File: src/rtl/memory_access_stage.sv
// MEM pipeline stage: decodes loads/stores, drives a single-outstanding req/ack bus,
// and extends load data for WB. Define MEM_BUS_TIMEOUT_EN to abort hung accesses.
module memory_access_stage #(
  parameter int unsigned TIMEOUT_CYCLES = 16
) (
  input  logic        clk,
  input  logic        reset,
  input  logic [31:0] Inst,
  input  logic [31:0] AO,
  input  logic [31:0] rt,
  input  logic        exception_in,
  input  logic [31:0] EPC_in,
  input  logic [4:0]  ExcCode_in,
  input  logic        BD_in,
  input  logic [31:0] bus_rdata,
  input  logic        bus_ack,
  output logic        bus_req,
  output logic        bus_we,
  output logic [31:0] bus_addr,
  output logic [3:0]  bus_be,
  output logic [31:0] bus_wdata,
  output logic        stall,
  output logic [31:0] Inst_out,
  output logic [31:0] AO_out,
  output logic [31:0] DR,
  output logic        exception_out,
  output logic [31:0] EPC_out,
  output logic [4:0]  ExcCode_out,
  output logic        BD_out
);

  typedef enum logic [1:0] {IDLE, WAIT, DONE} state_t;

  if (TIMEOUT_CYCLES == 0 || TIMEOUT_CYCLES > 255) begin : g_bad_timeout
    $error("TIMEOUT_CYCLES must lie in 1..255");
  end

  state_t      state;
  logic [31:0] rdata_q;
  logic        is_load, is_store, is_word, is_half, is_byte, is_signed;
  logic        mem_op, misaligned, go, active, abort_done;
  logic [7:0]  lane_byte;
  logic [15:0] lane_half;

  always_comb begin
    is_load   = 1'b0;
    is_store  = 1'b0;
    is_word   = 1'b0;
    is_half   = 1'b0;
    is_byte   = 1'b0;
    is_signed = 1'b0;
    case (Inst[31:26])
      6'h23: begin is_load  = 1'b1; is_word = 1'b1; end
      6'h21: begin is_load  = 1'b1; is_half = 1'b1; is_signed = 1'b1; end
      6'h25: begin is_load  = 1'b1; is_half = 1'b1; end
      6'h20: begin is_load  = 1'b1; is_byte = 1'b1; is_signed = 1'b1; end
      6'h24: begin is_load  = 1'b1; is_byte = 1'b1; end
      6'h2B: begin is_store = 1'b1; is_word = 1'b1; end
      6'h29: begin is_store = 1'b1; is_half = 1'b1; end
      6'h28: begin is_store = 1'b1; is_byte = 1'b1; end
      default: ;
    endcase
  end

  assign mem_op     = is_load | is_store;
  assign misaligned = mem_op & ((is_word & (|AO[1:0])) | (is_half & AO[0]));
  assign go         = mem_op & ~exception_in & ~misaligned;
  // Gating with reset drops the request combinationally while reset is held.
  assign active     = go & reset & (state != DONE);
  assign bus_req    = active;
  assign stall      = active;

`ifdef MEM_BUS_TIMEOUT_EN
  localparam logic [7:0] TIMEOUT_LAST = 8'(TIMEOUT_CYCLES - 1);
  logic [7:0] wait_cnt;
  logic       aborted;

  // wait_cnt holds the number of completed WAIT cycles; the last allowed one aborts.
  always_ff @(posedge clk or negedge reset) begin
    if (!reset) begin
      state    <= IDLE;
      rdata_q  <= '0;
      wait_cnt <= '0;
      aborted  <= 1'b0;
    end else begin
      case (state)
        IDLE: if (go) begin
          if (bus_ack) begin
            rdata_q <= bus_rdata;
            state   <= DONE;
          end else begin
            state   <= WAIT;
          end
        end
        WAIT: if (bus_ack) begin
          rdata_q  <= bus_rdata;
          wait_cnt <= '0;
          state    <= DONE;
        end else if (wait_cnt == TIMEOUT_LAST) begin
          wait_cnt <= '0;
          aborted  <= 1'b1;
          state    <= DONE;
        end else begin
          wait_cnt <= wait_cnt + 8'd1;
        end
        DONE: begin
          aborted <= 1'b0;
          state   <= IDLE;
        end
        default: state <= IDLE;
      endcase
    end
  end

  assign abort_done = aborted & (state == DONE);
`else
  always_ff @(posedge clk or negedge reset) begin
    if (!reset) begin
      state   <= IDLE;
      rdata_q <= '0;
    end else begin
      case (state)
        IDLE: if (go) begin
          if (bus_ack) begin
            rdata_q <= bus_rdata;
            state   <= DONE;
          end else begin
            state   <= WAIT;
          end
        end
        WAIT: if (bus_ack) begin
          rdata_q <= bus_rdata;
          state   <= DONE;
        end
        DONE: state <= IDLE;
        default: state <= IDLE;
      endcase
    end
  end

  assign abort_done = 1'b0;
`endif

  assign bus_we   = is_store;
  assign bus_addr = {AO[31:2], 2'b00};

  always_comb begin
    bus_be    = 4'b0000;
    bus_wdata = rt;
    if (is_word) begin
      bus_be = 4'b1111;
    end else if (is_half) begin
      bus_be    = AO[1] ? 4'b1100 : 4'b0011;
      bus_wdata = {2{rt[15:0]}};
    end else if (is_byte) begin
      bus_be    = 4'b0001 << AO[1:0];
      bus_wdata = {4{rt[7:0]}};
    end
  end

  assign lane_byte = rdata_q[{AO[1:0], 3'b000} +: 8];
  assign lane_half = AO[1] ? rdata_q[31:16] : rdata_q[15:0];

  always_comb begin
    DR = '0;
    if (is_load & go & ~abort_done) begin
      if (is_word)
        DR = rdata_q;
      else if (is_half)
        DR = {{16{is_signed & lane_half[15]}}, lane_half};
      else
        DR = {{24{is_signed & lane_byte[7]}}, lane_byte};
    end
  end

  // An incoming exception always wins; otherwise this stage may raise its own.
  always_comb begin
    exception_out = exception_in;
    ExcCode_out   = ExcCode_in;
    Inst_out      = Inst;
    if (!exception_in) begin
      if (misaligned) begin
        exception_out = 1'b1;
        ExcCode_out   = is_store ? 5'd5 : 5'd4;
        Inst_out      = '0;
      end else if (abort_done) begin
        exception_out = 1'b1;
        ExcCode_out   = 5'd7;
        Inst_out      = '0;
      end
    end
  end

  assign AO_out  = AO;
  assign EPC_out = EPC_in;
  assign BD_out  = BD_in;

endmodule

File: config.mk
export PLATFORM = ihp-sg13g2
export DESIGN_NAME = memory_access_stage
export DESIGN_NICKNAME = d
export VERILOG_FILES = /design/src/rtl/memory_access_stage.sv
export SDC_FILE = /design/constraint.sdc
export NUM_CORES = 1
export LEC_CHECK = 0
export ABC_AREA = 1
export BUFFER_PORTS_ARGS = -buffer_cell sg13g2_buf_2
export CAP_MARGIN = 20
export CORE_UTILIZATION = 39
export CTS_CLUSTER_DIAMETER = 40
export CTS_CLUSTER_SIZE = 4
export DETAILED_ROUTE_END_ITERATION = 10
export PLACE_DENSITY = 0.89
export SYNTH_ARGS = -nofsm -noshare
export SYNTH_HDL_FRONTEND = slang
export SYNTH_SLANG_ARGS = --single-unit
File: constraint.sdc
create_clock -name clk -period 1.56 [get_ports clk]
set_clock_uncertainty 0.05 [all_clocks]
set_input_delay 0.234 -clock clk [delete_from_list [all_inputs] [get_ports clk]]
set_output_delay 0.234 -clock clk [all_outputs]
set_load 0.01 [all_outputs]
==> impl_results.md, run 1 <==
* First-pass DRT Iterations at 4
* Yosys top cell area share at 28.14%
* RSZ-0062 raised after global routing: yes
* Vias per cell at 5.204
* Final hold viol count at 0
* Largest net degree at the start of global routing at 9
* Power Total at 2.820 mW
* Reg2reg path depth at 5
* Required @ worst endpoint at 1280 ps
* Pre-CTS setup slack at -80.15 ps
* Crit path largest cell delay at 130 ps
* Status: complete, but fails checks
* Seq cells post-synth at 34
* Syn Area/Cell at 10.78 um^2
* Clock tree buffer depth at 2
* Largest family of logic cells by synthesized area: simple AND/OR/NAND/NOR gates
* Avg WL per Cell at 25.56 um
* Slowest cell on the critical path: nand3_1
* CTS buffer count at 9
* P&R area growth vs syn at 34.55%
* Synth area leaders: dfrbpq_1, nand2_1, buf_1
* GR Util Metal3 at 14.76%
* Metal2 Usage GRT at 21.70%
* Fin nets at 896
* Worst IR drop on VDD at 0.004820 V
* Simple-Gate Fraction of Synth Area at 37.06%
* First DRT Iteration DRCs at 222
* Crit. End Element: output pin
* Final setup viols at 12
* Logic pwr share at 24.4%
* Max Cap Violations at 0
* Busiest layer in global routing: Metal2
* Share of layout cells above drive strength 1 at 42.33%
* Post-synthesis mux area share at 2.698%
* Failing checks: negative setup slack
* Switch Pwr at 707.6 uW
* Fin worst setup slack at -23.36 ps
* Cell Rows at 32
* Initial antenna violation count at 0
* Final wirelength at 18.66 mm
* Post-synthesis instance total at 549
* Hold depth at 3
* PD cells at 354.1 nW/um^2
* Tot GR Track Use at 9.024%
* Metal4 GRT Util at 0.4215%
* Die height at 158.2 um
* Htree depth at 3
* Core ar. at 14,860 um^2
* Hold Buf Count CTS at 0
* Startpoint types: input port
* Leading area contributor after synthesis: dfrbpq_1
* Slew Limit Fails at 0
* Vias in the first global route at 3,765
* Worst Hold Launch: bus_rdata[5]
* Worst-path clk slew at 40 ps
* IO Pins at 376
* Fin crit share at 101.5%
* GRT overflow at 0
* Clk network pwr share at 15.2%
* Sequential area share after synthesis at 28.14%
* Slew HR at 91.61%
* Sequential share of power at 60.4%
* DP Area at 7495 um^2
* Setup TNS at -142.0 ps
* Fmax at 631.6 MHz
* Pleak at 479.3 nW
* Starting Density at 39.82%
* # diodes at 0
* Clock sink total at 34
* Die area at 25,020 um^2
* Syn Std Cell Area at 5919 um^2
* Yosys warns at 1
* Worst Path Buf+Inv at 6
* Placer congestion estimate at 0.5152
* Distinct cells, synth at 25
* Worst path depth at 12
* Clk root buf: buf_4
* CTS tree: done
* Hold endpoint: rdata_q[5]
* Xor/xnor cell area share of the yosys netlist at 0%
* Worst-skew pair later-pin latency at 220 ps
* Internal Power at 2.112 mW
* Worst hold path class: in2reg
* Clock period minus worst slack at 1583 ps
* Delay-heaviest family, CP: simple AND/OR/NAND/NOR gates
* First-pass GRT wire length at 25.30 mm
* Pins over their fanout limit at 0
* Number of port buffers at 217
* Die X at 158.2 um
* Well Taps at 0
* Tightest Pin Transition at 210.5 ps
* Post-DP HPWL at 15.71 mm
* R2r startpoint: state[1]
* Post-route cell area at 7963 um^2
* Crit path max fanout at 6
* Most frequent CP cell: nand3_1
* Antenna Nets Post-Route at 0
* CP Data Arrival Time at 1300 ps
* Via count at 3,799
* Crit path kind: in2out
* Post-synthesis compound-gate area fraction at 11.04%
* FF-to-FF setup slack at 540 ps
* Sw frac at 25.09%
* DRC viols at 0
* CP cell instances: buf_16 -> inv_8 -> nand3_1 -> buf_2 -> nor3_2 -> nand3_1 -> nand3_1 -> nand2_2 -> buf_8 -> buf_1 -> a21oi_2 -> buf_2
* R2R Path End: rdata_q[23]
-- worst min-delay path, cell delays in order --
cell and delay, ps:
buf_2 60, nand3_1 40, nand2_1 40
-- state kept, by name, indices dropped and copies added (netlist names) --
| signal | flops |
|---|---|
| rdata_q | 32 |
| state | 2 |
-- cells in the mapped netlist --
cell type and count:
nand3_1 46, buf_1 123, a21oi_2 10, inv_1 31
nor3_1 2, tielo 1, nand4_1 1, nand2b_1 5
nor2_1 17, and3_1 1, a21o_1 2, nand2_2 6
buf_2 4, dfrbpq_1 34, nand2_1 158, inv_2 2
a21oi_1 25, inv_4 3, mux2_2 8, nor2b_2 1
buf_8 4, nor2b_1 34, nor2_2 3, a22oi_1 1
o21ai_1 27
-- metrics by stage --
step | utilization, % | hold WS (ps) | instances
floorplan | - | 215.7 | 550
global placement | 50.43 | 227.4 | 705
detailed placement | 50.43 | 230.1 | 705
CTS | 51.92 | 122.1 | 724
global route | 53.58 | 107.5 | 730
finish | 53.58 | 135.1 | 730
-- timing repair --
| item | 4_1_cts | 5_1_grt |
|---|---|---|
| endpoints found under the hold margin | 0 | 0 |
| endpoints found under the setup margin | 15 | 89 |
| resized for setup | 5 | 34 |
| setup buffers | 4 | 7 |
| pin swaps | 3 | 7 |
-- cell type report --
class / instances / area (um^2)
fill: 917 / 6900
inverter: 36 / 223.2
timing repair buffer: 296 / 2823
tie: 2 / 14.52
multi-input combinational: 347 / 3072
sequential: 34 / 1667
clock inverter: 6 / 32.66
clock buffer: 9 / 130.6
-- cells by family after synthesis --
group                  Yosys count
and+or+nand+nor                274
AOI/OAI and AO/OA               65
other                            1
DFF                             34
buffers and inverters          167
muxes                            8
-- power by group through the flow --
stage / registers (mW) / logic (mW) / clock network [mW]
5_1_grt: 1.73 / 0.775 / 0.479
6_report: 1.70 / 0.689 / 0.427
4_1_cts: 1.70 / 0.665 / 0.433
3_3_place_gp: 1.71 / 0.642 / 0
3_5_place_dp: 1.71 / 0.660 / 0
2_1_floorplan: 1.66 / 0.447 / 0
-- layout by cell type (no fill, tap or decap), drive strengths merged, types with 2 or more instances in the layout --
cell type  count
nand3         46
tielo          2
buf          305
nor2          20
o21ai         27
mux2           8
dfrbpq        34
a21o           2
inv           42
a21oi         35
nand2b         5
nor2b         35
nor3           2
nand2        164
-- worst max-delay path by stage --
| stage | startpoint | to | slack, ps |
|---|---|---|---|
| after floorplan | Inst[27] | DR[21] | 110 |
| after global placement | Inst[27] | DR[26] | -10 |
| after detailed placement | Inst[27] | DR[26] | -80 |
| after CTS | Inst[30] | DR[26] | 20 |
| after global routing | rdata_q[31] | DR[26] | -110 |
| final | Inst[27] | DR[31] | -20 |
-- metal layers --
| metal | up-vias | routed length, um |
|---|---|---|
| Metal5 | - | 0 |
| Metal4 | 0 | 919 |
| Metal3 | 126 | 8698 |
| Metal2 | 1670 | 9038 |
| Metal1 | 2003 | - |
No activity file was read; power rests on OpenSTA's default activity.
==> run 2: changes to the inputs <==
GPL_TIMING_DRIVEN = 0   (was not set)
SETUP_SLACK_MARGIN = 0.4   (was not set)
==> impl_results.md, run 2 (same netlist as run 1, synthesis figures left out) <==
* PD cells at 287.2 nW/um^2 (-19%)
* Fin nets at 1,148 (+28%)
* Cell Rows at 32 (unchanged)
* IO Pins at 376 (unchanged)
* Post-Route Utilization at 79.21% (+26 points)
* Placed cells at 893 (+27%)
* GRT overflow at 0 (unchanged)
* Antenna Nets Post-Route at 0 (unchanged)
* Largest regs: rdata_q (32), state (2)
* Crit. End Element: output pin
* Status: complete, but fails checks
* Number of port buffers at 310 (+43%)
* Most common cell after layout, fill and taps aside: buf_2
* Placer congestion estimate at 0.5864 (+14%)
* Worst-path clk slew at 40 ps (about the same)
* Post-DP HPWL at 20.06 mm (+28%)
* Worst-skew pair later-pin latency at 220 ps (about the same)
* WL Metal3 at 11.50 mm (+32%)
* Die area at 25,020 um^2 (unchanged)
* Largest net degree at the start of global routing at 9 (unchanged)
* Pre-CTS setup slack at -725.1 ps (-644.9 ps)
* Share of layout cells above drive strength 1 at 57.94% (+16 points)
* Wl on Metal2 at 15.22 mm (+68%)
* Fmax at 490.5 MHz (-22%)
* Tightest Pin Transition at 296.6 ps (+86.16 ps)
* Final hold viol count at 0 (unchanged)
* Via count at 5,271 (+39%)
* Max FFs per register at 32 (unchanged)
* Worst hold path class: in2reg
* Pleak at 334.3 nW (-30%)
* RSZ-0062 raised after global routing: yes
* Final setup viols at 125 (+113)
* Pins over their fanout limit at 0 (unchanged)
* Clock period minus worst slack at 2039 ps (+455.6 ps)
* Startpoint types: input port
* Clk root buf: buf_4
* Routed wl Metal4 at 2.298 mm (+150%)
* Well Taps at 0 (unchanged)
* CP Data Arrival Time at 1750 ps (+450 ps)
* Starting Density at 39.82% (unchanged)
* Slew Limit Fails at 0 (unchanged)
* Failing checks: negative setup slack
* Initial antenna violation count at 0 (unchanged)
* Largest Register: rdata_q
* Fin crit share at 130.7% (+29 points)
* Core ar. at 14,860 um^2 (unchanged)
* Crit path max fanout at 3 (-3)
* Htree depth at 3 (unchanged)
* First-pass DRT Iterations at 5 (+1)
* CTS buffer count at 9 (unchanged)
* Slew HR at 88.17% (-3.4 points)
* Worst IR drop on VDD at 0.007709 V (+60%)
* Max Cap Violations at 0 (unchanged)
* Crit path kind: in2out
* P&R area growth vs syn at 98.93%
* Non-Filler Instances at 982 (+35%)
* CTS tree: done
* Post-route cell area at 11,770 um^2 (+48%)
* First-pass GRT wire length at 35.86 mm (+42%)
* DRC viols at 0 (unchanged)
* Avg WL per Cell at 29.61 um (+16%)
* Power Total at 3.382 mW (+20%)
* Vias in the first global route at 4,862 (+29%)
* # diodes at 0 (unchanged)
* DP Area at 9275 um^2 (+24%)
* Clock sink total at 34 (unchanged)
* Die height at 158.2 um (unchanged)
* Most frequent cells in the layout: buf_2, buf_1, nand2_2, nand2_1, nand3_1
* Fin worst setup slack at -478.9 ps (-455.6 ps)
* Vias per cell at 5.368 (+3.1%)
* Clock tree buffer depth at 2 (unchanged)
* Hold Buf Count CTS at 0 (unchanged)
* Die X at 158.2 um (unchanged)
* First DRT Iteration DRCs at 420 (+89%)
* Required @ worst endpoint at 1280 ps (about the same)
* Tot GR Track Use at 12.85% (+3.8 points)
* Top Metal Used: Metal5
* Final wirelength at 29.08 mm (+56%)
## run 2: cell count changes in the layout (fill, tap and decap cells not counted), moves of 23 or more
| cell | delta |
|---|---|
| buf_8 | +27 |
| nand2_1 | -88 |
| buf_1 | +112 |
| buf_16 | +23 |
| buf_2 | +91 |
| nand2_2 | +88 |
## run 2: path summary, 6_finish.rpt
path | from | to | slack [ps] | cells past startpoint
setup reg to reg | state[1] | rdata_q[28] | 350 | 5
max in group asynchronous | reset | rdata_q[30] | 520 | 4
min in group asynchronous | reset | rdata_q[6] | 370 | 2
hold / removal | bus_rdata[7] | rdata_q[7] | 130 | 3
hold reg to reg | rdata_q[3] | rdata_q[3] | 240 | 2
setup / recovery | Inst[30] | ExcCode_out[0] | -480 | 20
## run 2: per-stage QoR
stage	setup TNS [ps]	hold WS (ps)
after detailed placement	-28630	232.0
final	-36640	127.6
after global routing	-46830	110.3
after CTS	-14140	117.2
after floorplan	0	215.2
after global placement	-5562	225.3
## run 2: final cells by class
cell class / count / area, um^2
Timing Repair Buffer: 417 / 4879
Multi-Input combinational cell: 347 / 3531
Fill cell: 618 / 3090
Sequential cell: 34 / 1666
Buffer: 131 / 1248
Inverter: 36 / 272.2
Clock buffer: 9 / 130.6
Clock inverter: 6 / 32.66
Tie cell: 2 / 14.52
## run 2: report_power, final
part	internal, mW	switching, mW
sequential	1.56	0.210
clock	0.223	0.217
combinational	0.620	0.556
total	2.40	0.982
## run 2: critical path, cell delays in order
cell	delay, ps
buf_16	60
inv_8	20
nand3_1	90
buf_1	100
buf_1	70
buf_1	60
buf_1	70
buf_1	70
buf_2	70
buf_1	60
buf_2	70
buf_2	80
buf_2	80
nand2_2	30
nand3_1	120
buf_1	100
buf_1	70
buf_2	90
o21ai_1	90
buf_2	110
## run 2: routing by layer
layer | global-route usage (%) | vias to the layer above
Metal2 | 33.66 | 2401
Metal3 | 18.94 | 349
Metal1 | - | 2514
Metal4 | 0.5131 | 7
Metal5 | 0 | -
## run 2: repair_timing
action	CTS	global route
setup buffers	48	26
gates resized for setup	158	98
setup endpoints to repair	131	134
pin swaps	19	32
hold endpoints to repair	0	0
==> run 3: changes to the inputs <==
CAP_MARGIN = 25   (was 20)
CORE_ASPECT_RATIO = 0.5   (was not set)
==> impl_results.md, run 3 (same netlist as run 1, synthesis figures left out) <==
* Post-route cell area at 12,330 um^2 (+4.7%)
* DP Area at 9275 um^2 (unchanged)
* Die height at 122.1 um (-23%)
* DRC viols at 0 (unchanged)
* FF-to-FF setup slack at 320 ps (-30 ps)
* Tot GR Track Use at 14.99% (+2.1 points)
* Worst Path Buf+Inv at 21 (+5)
* Filler Cell Count at 451 (-27%)
* Post-Route Utilization at 85.30% (+6.1 points)
* Most common cell after layout, fill and taps aside: buf_2
* Clock tree buffer depth at 2 (unchanged)
* Worst IR drop on VDD at 0.006279 V (-19%)
* Placed cells at 893 (unchanged)
* Clock sink total at 34 (unchanged)
* CTS buffer count at 9 (unchanged)
* CTS tree: done
* Crit path max fanout at 3 (unchanged)
* Well Taps at 0 (unchanged)
* Share of layout cells above drive strength 1 at 58.46% (+0.52 points)
* Crit path largest cell delay at 100 ps (-20 ps)
* Tightest Pin Transition at 297.6 ps (+1.005 ps)
* Slew Limit Fails at 0 (unchanged)
* Initial antenna violation count at 0 (unchanged)
* Power Total at 3.788 mW (+12%)
* Crit path kind: in2out
* GRT overflow at 0 (unchanged)
* Non-Filler Instances at 987 (+0.51%)
* Clock period minus worst slack at 1974 ps (-64.66 ps)
* Worst hold path class: in2reg
* Hold endpoint: rdata_q[11]
* Via count at 5,754 (+9.2%)
* Fin worst setup slack at -414.3 ps (+64.66 ps)
* Worst Hold Launch: bus_rdata[11]
* Largest regs: rdata_q (32), state (2)
* Slowest cell on the critical path: buf_2
* IO Pins at 376 (unchanged)
* Final wirelength at 33.54 mm (+15%)
* R2R Path End: rdata_q[3]
* Antenna Nets Post-Route at 0 (unchanged)
* First DRT Iteration DRCs at 577 (+37%)
* Avg WL per Cell at 33.98 um (+15%)
* Crit. End Element: output pin
* P&R area growth vs syn at 108.2%
* Delay-heaviest family, CP: buffers and inverters
* RSZ-0062 raised after global routing: yes
* Hold depth at 3 (unchanged)
* Max FFs per register at 32 (unchanged)
* Startpoint types: input port
* Max Cap Violations at 0 (unchanged)
* CP Data Arrival Time at 1690 ps (-60 ps)
* Pleak at 310.1 nW (-7.2%)
* Starting Density at 40.96% (+1.1 points)
* Vias in the first global route at 5,149 (+5.9%)
* Final setup viols at 80 (-36%)
* Setup TNS at -15,700 ps (+20,950 ps)
* Fin crit share at 126.6% (-4.1 points)
* CP cell instances: buf_16 -> inv_8 -> buf_1 -> buf_1 -> buf_1 -> buf_2 -> buf_1 -> buf_1 -> buf_1 -> buf_1 -> buf_2 -> buf_1 -> buf_1 -> buf_1 -> buf_1 -> buf_1 -> buf_1 -> buf_1 -> buf_1 -> buf_2 -> nor2_2 -> buf_2
* Failing checks: negative setup slack
* Min Hold Slack at 180.9 ps (+53.33 ps)
* Pre-CTS setup slack at -1170 ps (-444.7 ps)
* Worst-path clk slew at 30 ps (about the same)
* Most frequent cells in the layout: buf_2, buf_1, nand2_2, nand2_1, buf_8
* First-pass GRT wire length at 42.39 mm (+18%)
* # diodes at 0 (unchanged)
* Clk root buf: buf_8
* Slew HR at 88.13% (about the same)
* Pins over their fanout limit at 0 (unchanged)
* Die X at 209.2 um (+32%)
* First-pass DRT Iterations at 5 (unchanged)
* Hold Buf Count CTS at 0 (unchanged)
* Required @ worst endpoint at 1280 ps (about the same)
* Post-DP HPWL at 23.22 mm (+16%)
* Vias per cell at 5.830 (+8.6%)
* Fin nets at 1,153 (+0.44%)
* Largest Register: rdata_q
* Most frequent CP cell: buf_1
* R2r startpoint: state[1]
* Core ar. at 14,450 um^2 (-2.8%)
* Fmax at 506.5 MHz (+3.3%)
* Number of port buffers at 310 (unchanged)
* Reg2reg path depth at 5 (unchanged)
* Die area at 25,550 um^2 (+2.1%)
* PD cells at 307.4 nW/um^2 (+7.0%)
* Cell Rows at 22 (-31%)
* Critical path origin: Inst[27]
* Placer congestion estimate at 0.7003 (+19%)
* Worst-skew pair later-pin latency at 170 ps (-50 ps)
* Final hold viol count at 0 (unchanged)
* Htree depth at 3 (unchanged)
* Status: complete, but fails checks
* Largest net degree at the start of global routing at 9 (unchanged)
## run 3: cell types whose count changed in the layout (fill, tap and decap cells not counted), sizes merged
cell  change
buf       +5
## run 3: worst max-delay path by stage
stage / depth (start not counted) / endpoint / slack [ps]
global placement: 14 / DR[27] / -220
detailed placement: 18 / DR[27] / -1170
finish: 22 / Inst_out[27] / -410
global route: 22 / Inst_out[27] / -500
floorplan: 12 / DR[21] / 110
CTS: 18 / DR[27] / -240
## run 3: area by class of cell
cell class / instances / area [um^2] / area share [%]
inverter: 36 / 281.2 / 2.282
multi-input combinational: 347 / 3547 / 28.78
timing repair buffer: 422 / 5278 / 42.82
clock buffer: 9 / 212.3 / 1.722
buffer: 131 / 1294 / 10.50
tie: 2 / 14.52 / 0.1178
clock inverter: 6 / 32.66 / 0.2650
sequential: 34 / 1666 / 13.51
## run 3: where the power goes
| part | switching, mW | internal [mW] |
|---|---|---|
| Combinational | 0.610 | 0.659 |
| Sequential | 0.230 | 1.56 |
| Clock | 0.294 | 0.435 |
## run 3: worst reg2reg max path, delay by kind of cell (launching register included)
kind | cells | stage delay, ps
buf+inv | 2 | 410
simple gates | 3 | 480
flops | 1 | 180
## run 3: per-layer routing
layer / track usage, % / part of all wire, % / wire length [um] / vias up
Metal5: 0.1884 / 0.42 / 141 / -
Metal3: 21.53 / 40 / 13300 / 462
Metal4: 0.8353 / 8.6 / 2874 / 20
Metal2: 40.41 / 51 / 17230 / 2743
Metal1: - / - / - / 2529
## run 3: timing repair
item / 4_1_cts / 5_1_grt
hold endpoints to repair: 0 / 0
setup endpoints to repair: 133 / 134
setup buffers: 64 / 15
pin swaps: 25 / 24
gates resized for setup: 174 / 106
